$ cat config.mk
export PLATFORM = ihp-sg13g2
export DESIGN_NAME = alarm_controller
export DESIGN_NICKNAME = d
export VERILOG_FILES = /design/src/rtl/alarm_pkg.sv /design/src/rtl/alarm_controller_minute_tick_gen.sv /design/src/rtl/alarm_controller.sv
export SDC_FILE = /design/constraint.sdc
export NUM_CORES = 1
export LEC_CHECK = 0
export BUFFER_PORTS_ARGS = -buffer_cell sg13g2_buf_2
export CORE_MARGIN = 20
export CORE_UTILIZATION = 25
export CTS_BUF_LIST = sg13g2_buf_2 sg13g2_buf_4 sg13g2_buf_8
export DETAILED_ROUTE_END_ITERATION = 7
export PLACE_DENSITY_LB_ADDON = 0.05
export SYNTH_ARGS = -nofsm -noshare
export SYNTH_HDL_FRONTEND = slang
export SYNTH_SLANG_ARGS = --single-unit
$ cat constraint.sdc
create_clock -name Clk -period 1.1 [get_ports Clk]
set_input_delay 0 -clock Clk [delete_from_list [all_inputs] [get_ports Clk]]
set_output_delay 0 -clock Clk [all_outputs]
set_load 0.1 [all_outputs]
$ cat src/rtl/alarm_pkg.sv
// rtl/alarm_pkg.sv - Shared field layout, state encoding and helpers for the alarm sequencer
package alarm_pkg;

   // Counter width for ring, snooze-length and snooze-count counters
   localparam int CNT_W = 4;

   // Packed current-time bus field ranges
   localparam int MU_LSB  = 0;
   localparam int MU_MSB  = 3;
   localparam int MT_LSB  = 4;
   localparam int MT_MSB  = 6;
   localparam int HR_LSB  = 7;
   localparam int HR_MSB  = 11;
   localparam int DAY_LSB = 12;
   localparam int DAY_MSB = 14;

   typedef enum logic [1:0] {
      IDLE     = 2'd0,
      ARMED    = 2'd1,
      RINGING  = 2'd2,
      SNOOZING = 2'd3
   } state_t;

   // An alarm time is loadable only if every field is in its legal BCD/binary range
   function automatic logic time_valid(input logic [11:0] t);
      return (t[MU_MSB:MU_LSB] <= 4'd9) &&
             (t[MT_MSB:MT_LSB] <= 3'd5) &&
             (t[HR_MSB:HR_LSB] <= 5'd23);
   endfunction

endpackage

$ cat src/rtl/alarm_controller_minute_tick_gen.sv
// rtl/alarm_controller_minute_tick_gen.sv - Minute tick from natural current-time changes only
module minute_tick_gen
   import alarm_pkg::*;
(
   input  logic        Clk,
   input  logic        Clr,
   input  logic [14:0] CTO,
   input  logic        LD_CT,
   output logic        tick
);

   logic [14:0] cto_q;
   logic        ld_q;

   // Remember last cycle's time and load strobe; ld_q masks the change that
   // lands one cycle after a load when the time module registers it
   always_ff @(posedge Clk or posedge Clr) begin
      if (Clr) begin
         cto_q <= '0;
         ld_q  <= 1'b0;
      end else begin
         cto_q <= CTO;
         ld_q  <= LD_CT;
      end
   end

   assign tick = (CTO != cto_q) && !LD_CT && !ld_q;

endmodule

$ cat src/rtl/alarm_controller.sv
// rtl/alarm_controller.sv - Alarm ring/snooze/auto-off sequencer; optional SNOOZE_LIMIT_EN caps snoozes per event
module alarm_controller
   import alarm_pkg::*;
#(
   parameter int SNOOZE_MIN       = 9,
   parameter int RING_TIMEOUT_MIN = 5,
   parameter int MAX_SNOOZE       = 3
)
(
   input  logic        Clk,
   input  logic        Clr,
   input  logic [14:0] CTO,
   input  logic        LD_CT,
   input  logic [11:0] ATI,
   input  logic [6:0]  DMI,
   input  logic        LD_AT,
   input  logic        ALARM_EN,
   input  logic        SNOOZE,
   input  logic        STOP,
   output logic [11:0] ATO,
   output logic [6:0]  DMO,
   output logic        BUZZ,
   output logic        SNOOZED,
   output logic        LD_ERR
);

   localparam logic [CNT_W-1:0] SNZ_INIT = SNOOZE_MIN[CNT_W-1:0];
   localparam logic [CNT_W-1:0] RING_TO  = RING_TIMEOUT_MIN[CNT_W-1:0];
   localparam logic [CNT_W-1:0] CNT_ONE  = {{(CNT_W-1){1'b0}}, 1'b1};

   state_t           state;
   logic             tick;
   logic             match;
   logic             ld_ok;
   logic             snooze_ok;
   logic [7:0]       day_mask;
   logic [CNT_W-1:0] ring_cnt;
   logic [CNT_W-1:0] snz_left;
   logic [CNT_W-1:0] ring_inc;
   logic [CNT_W-1:0] snz_dec;

   minute_tick_gen u_tick (
      .Clk   (Clk),
      .Clr   (Clr),
      .CTO   (CTO),
      .LD_CT (LD_CT),
      .tick  (tick)
   );

   // Day 7 maps onto the padded zero bit so it can never match
   assign day_mask  = {1'b0, DMO};
   assign match     = (CTO[HR_MSB:MU_LSB] == ATO) && day_mask[CTO[DAY_MSB:DAY_LSB]];
   assign ld_ok     = LD_AT && time_valid(ATI);
   assign ring_inc  = (ring_cnt == '1) ? ring_cnt : ring_cnt + CNT_ONE;
   assign snz_dec   = (snz_left == '0) ? snz_left : snz_left - CNT_ONE;

`ifdef SNOOZE_LIMIT_EN
   logic [CNT_W-1:0] snooze_cnt;
   localparam logic [CNT_W-1:0] MAX_SNZ = MAX_SNOOZE[CNT_W-1:0];
   assign snooze_ok = (snooze_cnt < MAX_SNZ);

   // Snoozes taken in the current alarm event, cleared when a new ring starts
   always_ff @(posedge Clk or posedge Clr) begin
      if (Clr) begin
         snooze_cnt <= '0;
      end else if (ALARM_EN && !ld_ok) begin
         if (state == ARMED && tick && match)
            snooze_cnt <= '0;
         else if (state == RINGING && !STOP && SNOOZE && snooze_ok && snooze_cnt != '1)
            snooze_cnt <= snooze_cnt + CNT_ONE;
      end
   end
`else
   assign snooze_ok = 1'b1;
`endif

   // Alarm time/day mask storage with load validation
   always_ff @(posedge Clk or posedge Clr) begin
      if (Clr) begin
         ATO    <= '0;
         DMO    <= 7'h7F;
         LD_ERR <= 1'b0;
      end else begin
         LD_ERR <= LD_AT && !time_valid(ATI);
         if (ld_ok) begin
            ATO <= ATI;
            DMO <= DMI;
         end
      end
   end

   // Sequencer FSM; BUZZ/SNOOZED are registered alongside the state they reflect
   always_ff @(posedge Clk or posedge Clr) begin
      if (Clr) begin
         state    <= IDLE;
         BUZZ     <= 1'b0;
         SNOOZED  <= 1'b0;
         ring_cnt <= '0;
         snz_left <= '0;
      end else if (!ALARM_EN) begin
         state   <= IDLE;
         BUZZ    <= 1'b0;
         SNOOZED <= 1'b0;
      end else if (ld_ok) begin
         state   <= ARMED;
         BUZZ    <= 1'b0;
         SNOOZED <= 1'b0;
      end else begin
         case (state)
            IDLE: begin
               state <= ARMED;
            end
            ARMED: begin
               if (tick && match) begin
                  state    <= RINGING;
                  BUZZ     <= 1'b1;
                  ring_cnt <= '0;
               end
            end
            RINGING: begin
               if (STOP) begin
                  state <= ARMED;
                  BUZZ  <= 1'b0;
               end else if (SNOOZE && snooze_ok) begin
                  state    <= SNOOZING;
                  BUZZ     <= 1'b0;
                  SNOOZED  <= 1'b1;
                  snz_left <= SNZ_INIT;
               end else if (tick) begin
                  ring_cnt <= ring_inc;
                  if (ring_inc == RING_TO) begin
                     state <= ARMED;
                     BUZZ  <= 1'b0;
                  end
               end
            end
            SNOOZING: begin
               if (STOP) begin
                  state   <= ARMED;
                  SNOOZED <= 1'b0;
               end else if (tick) begin
                  snz_left <= snz_dec;
                  if (snz_dec == '0) begin
                     state    <= RINGING;
                     BUZZ     <= 1'b1;
                     SNOOZED  <= 1'b0;
                     ring_cnt <= '0;
                  end
               end
            end
            default: begin
               state <= IDLE;
            end
         endcase
      end
   end

endmodule

### Yosys cells after proc, flatten, opt, wreduce, memory -nomap -nowiden

Cells that the tools add are included.

| storage, ports and cells | value |
|---|---|
| register bits | 48 |
| bits of input ports | 41 |
| output and inout port bits | 22 |
| logic and storage cells | 112 |

| cells by class | value |
|---|---|
| $add $sub $neg | 2 |
| order comparisons | 4 |
| equal/unequal tests | 27 |
| multiplexer cells | 47 |
| bitwise operators | 1 |
| reduce and logical (&&, ||, !) cells | 21 |

Operators with widths:

| operator | number |
|---|---|
| $mux 4 | 13 |
| $ne 4x4->1 const B | 6 |
| $mux 2 | 10 |
| $mux 1 | 18 |
| $ne 2x2->1 const B | 8 |
| $ne 15x15->1 | 1 |
| $reduce_and 7->1 | 2 |
| $eq 12x12->1 | 1 |
| $ne 6x6->1 const B | 2 |
| $pmux 4 s3 | 1 |
| $ne 5x5->1 const B | 2 |
| $reduce_and 10->1 | 1 |
| $reduce_and 5->1 | 2 |
| $logic_and 1x1->1 | 8 |
| $logic_not 4->1 | 2 |
| $pmux 2 s4 | 1 |
| $pmux 4 s2 | 1 |
| $le 5x5->1 const B | 1 |
| $ne 5x1->1 const B | 1 |
| $add 4x1->4 const B | 1 |
| $eq 2x2->1 const B | 2 |
| $eq 4x3->1 const B | 1 |
| $eq 4x4->1 const B | 1 |
| $le 4x4->1 const B | 1 |
| other kinds (13) | 15 |

### Longest topological paths before layout

| depth | value |
|---|---|
| word-level depth | 10 |
| mapped depth | 8 |
| mapped depth without buffers | 7 |

### Hierarchy

From an unflattened synthesis, not the netlist that was laid out.

| second synthesis, totals | value |
|---|---|
| cells, all modules | 223 |
| area total of the unflattened synthesis | 4245.5 µm² |

Modules (own cells, without submodules):

| module | times used | cells each | area an instance (µm²) | seq. area each (µm²) |
|---|---|---|---|---|
| alarm_controller | 1 | 185 | 3176.9 | 1567.6 |
| minute_tick_gen | 1 | 38 | 1068.7 | 783.8 |

### Worst setup path after synthesis

OpenSTA, ideal clock, no wires.

| timing | value |
|---|---|
| kind | register to register |
| start | register ATO[7] |
| end | register state[0] |
| setup time | 0.122 ns |
| arrival time | 1.345 ns |
| data required time | 0.978 ns |
| path slack | -0.367 ns |
| stages on the path, launching flop included | 7 |
| buffers on the path | 0 |
| period minus slack after synthesis | 1.467 ns |
| cells stage by stage | dfrbpq_1 xnor2_1 nand4_1 nor4_2 a21oi_2 nor3_2 mux2_1 |

| between the ends | value |
|---|---|
| cells in the longest elaborated chain, start to end | 5 |

RTL lines:

| what | RTL line | RTL |
|---|---|---|
| start: declaration | alarm_controller.sv:20 | `output logic [11:0] ATO,` |
| start signal: assignment | alarm_controller.sv:80 | `ATO <= '0;` |
| start signal: assignment | alarm_controller.sv:86 | `ATO <= ATI;` |
| $eq 12x12->1 | alarm_controller.sv:52 | `assign match = (CTO[HR_MSB:MU_LSB] == ATO) && day_mask[CTO[DAY_MSB:DAY_LSB]];` |
| $logic_and 1x1->1 | alarm_controller.sv:52 |  |
| $logic_and 1x1->1 | alarm_controller.sv:114 | `if (tick && match) begin` |
| $ne 4x4->1 (no line) | - |  |
| $reduce_and 5->1 (no line) | - |  |
| end signal: assignment | alarm_controller.sv:111 | `state <= ARMED;` |
| end signal: assignment | alarm_controller.sv:115 | `state <= RINGING;` |
| end signal: assignment | alarm_controller.sv:122 | `state <= ARMED;` |
| end: declaration | alarm_controller.sv:31 | `state_t state;` |

No other way between the ends.
A chain may end at the register's enable or synchronous reset.

### Final worst setup path

| timing | value |
|---|---|
| start | register u_tick.cto_q[3] |
| end | register snz_left[0] |

| between the ends | value |
|---|---|
| cells in the longest elaborated chain, start to end | 5 |

RTL lines:

| what | RTL line | RTL |
|---|---|---|
| start: declaration | alarm_controller_minute_tick_gen.sv:12 | `logic [14:0] cto_q;` |
| start signal: assignment | alarm_controller_minute_tick_gen.sv:19 | `cto_q <= '0;` |
| start signal: assignment | alarm_controller_minute_tick_gen.sv:22 | `cto_q <= CTO;` |
| $ne 15x15->1 | alarm_controller_minute_tick_gen.sv:27 | `assign tick = (CTO != cto_q) && !LD_CT && !ld_q;` |
| $logic_and 1x1->1 (2 in a row) | alarm_controller_minute_tick_gen.sv:27 |  |
| $ne 2x2->1 (no line) | - |  |
| $reduce_and 7->1 (no line) | - |  |
| end signal: assignment | alarm_controller.sv:142 | `snz_left <= snz_dec;` |
| end: declaration | alarm_controller.sv:38 | `logic [CNT_W-1:0] snz_left;` |

No other way between the ends.

==> impl.org <==
** Final layout
- Relative to the synthesized area, the layout overhead comes to 43.9%.
- Number of filler instances in the final layout :: 1052
- Layout cell share with drive strength beyond 1 :: 0.307
- In the final layout, the multi-input gates occupy 0.00178 sq mm.
- Number of inserted diodes :: 0
- Registers take 0.00237 sq mm.
- The net count of the finished layout is 434.

** Route
- Remaining antenna violation count :: 0
- Via density :: 5.09
- Number of DRC markers in iteration 0 :: 37
- Via total after detailed routing :: 2026
- For this run, design rule violations remaining after detail routing come to 0.
- DR pass1 iterations :: 4
- After detailed routing, the average wire length per cell comes to 24.3 microns.
- After detailed routing, the total wire length is 9680 microns.

** Synthesis
- Register bit total from synthesis :: 48
- Warnings from Yosys :: 1
- Synthesized area per cell :: 19.8 sq um
- The share of the Yosys chip area taken by registers is 0.550.
- Syn_nets :: 257
- The synthesized netlist occupies a cell area of 0.00428 sq mm.
- For this run, the leading register cell type out of synthesis is sg13g2_dfrbpq_1.
- The synthesized netlist contains 32 unique library cells.
- Post-Synthesis Cells :: 216

** STA
- Max Clk Rate :: 801 MHz
- Minimum clock period :: 1.25 ns
- Across all setup checks in the final design, the least slack found is -0.148 ns.
- In this run the tightest slew margin relative to its limit is 0.899.
- For the final routed database, the setup TNS stands at -1.07 ns.
- Hold violation total from the final report :: 0
- For the pin with the worst max-slew slack, the measured transition is 0.253 ns.
- Pins over their fanout limit :: 0
- Of the available clock period, the critical path in the final layout requires 1.13.
- Between clock sinks in the finished design, the worst skew comes to 0.0144 ns.
- The count of pins over their slew limit came to 0.
- Unrepaired setup endpoints after global routing :: true
- Final setup vio count :: 12

** Power
- Internal power of the cells :: 0.00365 W
- Of the total power, the clock network draws 0.167.
- The share of total power dissipated in combinational logic is 0.286.
- The design draws 0.00509 W.
- Net switching power figure :: 0.00144 W
- Maximum ir drop on the vdd rail :: 4650 uV
- Of the total power, the share spent switching nets is 0.283.
- Power spread over the standard cell area amounts to 827 mW/mm^2.
- Of the total power, registers draw 0.547.
- Summed over all cells, the static leakage comes to 671 nW.

** Global route
- Initial antenna violation count :: 0
- The via count of the first global-routing pass came to 2340.
- Pin count of the biggest net entering global routing :: 9
- For this run, the total global-route usage over all layers was measured as 0.0472.
- After global routing the overflow that remains totals 0.
- The first global-routing pass estimated 15000 microns of wire.

** Clock network
- The H-tree was split into 3 levels.
- The cell sitting at the root of the clock tree is a sg13g2_buf_4.
- CTS tree :: done
- The clock net in this run drives a total of 48 sinks.
- At the later pin of the worst-skew pair, clock insertion delay measures 0.24 ns.
- Cts bufs inserted :: 9
- Clock transition time at the flip-flop clock pins of the worst setup and hold paths :: 0.05 ns
- No sink is reached through more buffers than the 2 on the longest clock path.

** Placed design
- The wire-length estimate of the detail-placed layout is 7520 microns.
- IO buf count :: 62
- Routability-driven placement finished with a final weighted congestion of 0.523.

** Outcome
- The run finished, with violations left.
- Violations in the final reports :: setup timing

** Setup path
- Most used cell along the critical path :: sg13g2_nand4_1
- Crit start category :: register
- Number of buffer and inverter stages on the critical path :: 2
- Of all nets on the critical path, the largest fanout is 5.
- The signal on the critical path passes through xnor2_1 -> nand4_1 -> nor4_2 -> buf_2 -> o21ai_1 -> nand4_1 -> buf_1 -> mux2_1.
- Crit path max-delay family :: simple AND/OR/NAND/NOR gates
- Endpoint required time on the critical path :: 1.23 ns
- The critical path in this run is classified as register to register.
- Critical Path Sink Type :: register
- Delay of the slowest cell on the worst path :: 0.19 ns
- Critical Path Slowest Stage Cell :: sg13g2_dfrbpq_1
- Data on the critical path arrives at its endpoint at 1.38 ns.

** Job
- The tool flagged a number of max-cap violations equal to 0.

** Floorplanning
- Measured along the y axis, the die boundary spans 171 microns.
- Area of the core :: 0.0163 sq mm
- For this configuration, the core starts out at a cell density of 0.263.
- Width of the chip :: 171 microns
- Die area :: 0.0292 sq mm
- Pin placement for this block handled 63 I/O pins.
- Tap insertion was completed with 0 tapcells.
- Standard-cell rows :: 33

** Worst hold path
- In this run the worst hold path is classified as input pin to register.
-- cells in the mapped netlist, types with 4 or more instances --
master / count / area (sq um)
sg13g2_nand2_1: 12 / 87.1
sg13g2_o21ai_1: 23 / 209
sg13g2_mux2_1: 18 / 327
sg13g2_nor2_1: 6 / 43.5
sg13g2_a21oi_1: 5 / 45.4
sg13g2_xnor2_1: 27 / 392
sg13g2_or2_1: 4 / 36.3
sg13g2_nand4_1: 7 / 76.2
sg13g2_inv_1: 15 / 81.6
sg13g2_nand3_1: 9 / 81.6
sg13g2_and2_1: 6 / 54.4
sg13g2_dfrbpq_1: 48 / 2350
-- cells by family (layout without fill, tap and decap cells) --
group | after synthesis | after routing | synth area share
buffers and inverters | 21 | 203 | 0.0373
AND/OR/NAND/NOR | 65 | 65 | 0.152
XOR/XNOR | 27 | 27 | 0.0916
AO/OA/AOI/OAI | 36 | 36 | 0.0840
multiplexers | 19 | 19 | 0.0853
flip-flops | 48 | 48 | 0.550
-- what timing repair did --
item                                    in CTS  in global routing
gates resized for setup                      2                  2
endpoints found under the setup margin      12                 12
pin swaps                                   21                  5
endpoints found under the hold margin       31                  0
hold buffers                                30                  0
setup buffers                                3                  4
-- state kept, by name (all words and copies together), names as in the netlist --
name          flops
BUZZ              1
DMO               7
state             2
LD_ERR            1
u_tick.ld_q       1
snz_left          4
u_tick.cto_q     15
SNOOZED           1
ATO              12
ring_cnt          4
-- power by group through the flow --
stage	clock (W)	sequential (W)	combinational, W
final	0.000851	0.00278	0.00146
after global routing	0.000952	0.00280	0.00157
after CTS	0.000892	0.00279	0.00147
after detailed placement	0	0.00282	0.00139
after global placement	0	0.00282	0.00140
after floorplan	0	0.00317	0.000601
-- layout make-up --
type,count,area share
clock buffer,16,0.0316
inverter,15,0.0133
multi-input combinational,147,0.289
sequential,48,0.386
timing repair buffer,172,0.280
-- per-stage QoR --
| stage | setup slack, ns | cell area (sq um) | hold slack (ns) | util | cells |
|---|---|---|---|---|---|
| final | -0.148 | 6150 | 0.0202 | 0.378 | 398 |
| after CTS | -0.152 | 6140 | 0.00957 | 0.377 | 397 |
| after floorplan | -0.158 | 4300 | 0.0322 | - | 216 |
| after detailed placement | -0.203 | 5430 | 0.107 | 0.333 | 348 |
| after global routing | -0.278 | 6150 | 0.00209 | 0.378 | 398 |
| after global placement | -0.195 | 5430 | 0.107 | 0.333 | 348 |
-- tightest hold or removal path: stages --
cell and delay (ns):
sg13g2_buf_2 0.06, sg13g2_buf_1 0.06, sg13g2_mux2_1 0.10
-- cells in the final DEF, fill, tap and decap left out, types with 6 or more instances in the layout --
cell type,netlist,routed
sg13g2_buf_1,3,64
sg13g2_dfrbpq_2,0,12
sg13g2_nand4_1,7,7
sg13g2_xnor2_1,27,27
sg13g2_and2_1,6,6
sg13g2_mux2_1,18,18
sg13g2_inv_1,15,15
sg13g2_dlygate4sd3_1,0,30
sg13g2_nand2_1,12,12
sg13g2_o21ai_1,23,23
sg13g2_buf_2,1,80
sg13g2_nand3_1,9,9
sg13g2_dfrbpq_1,48,36
sg13g2_buf_4,0,10
-- routing by layer --
metal / wire, microns / vias up / part of all wire / GRT usage
Metal1: - / 1140 / - / -
Metal3: 5010 / 4 / 0.52 / 0.0833
Metal4: 32 / 0 / 0.0033 / 0
Metal5: 0 / - / 0 / 0
Metal2: 4630 / 882 / 0.48 / 0.108
-- final timing paths --
check | from | to | slack [ns] | cells past startpoint
hold reg to reg | SNOOZED | SNOOZED | 0.31 | 2
setup / recovery | u_tick.cto_q[3] | snz_left[0] | -0.15 | 8
max in group asynchronous | Clr | u_tick.cto_q[5] | 0.70 | 4
setup reg to reg | u_tick.cto_q[3] | snz_left[0] | -0.15 | 8
hold / removal | ATI[1] | ATO[1] | 0.02 | 3
min in group asynchronous | Clr | DMO[0] | 0.09 | 2
(Power assumes the default switching activity.)
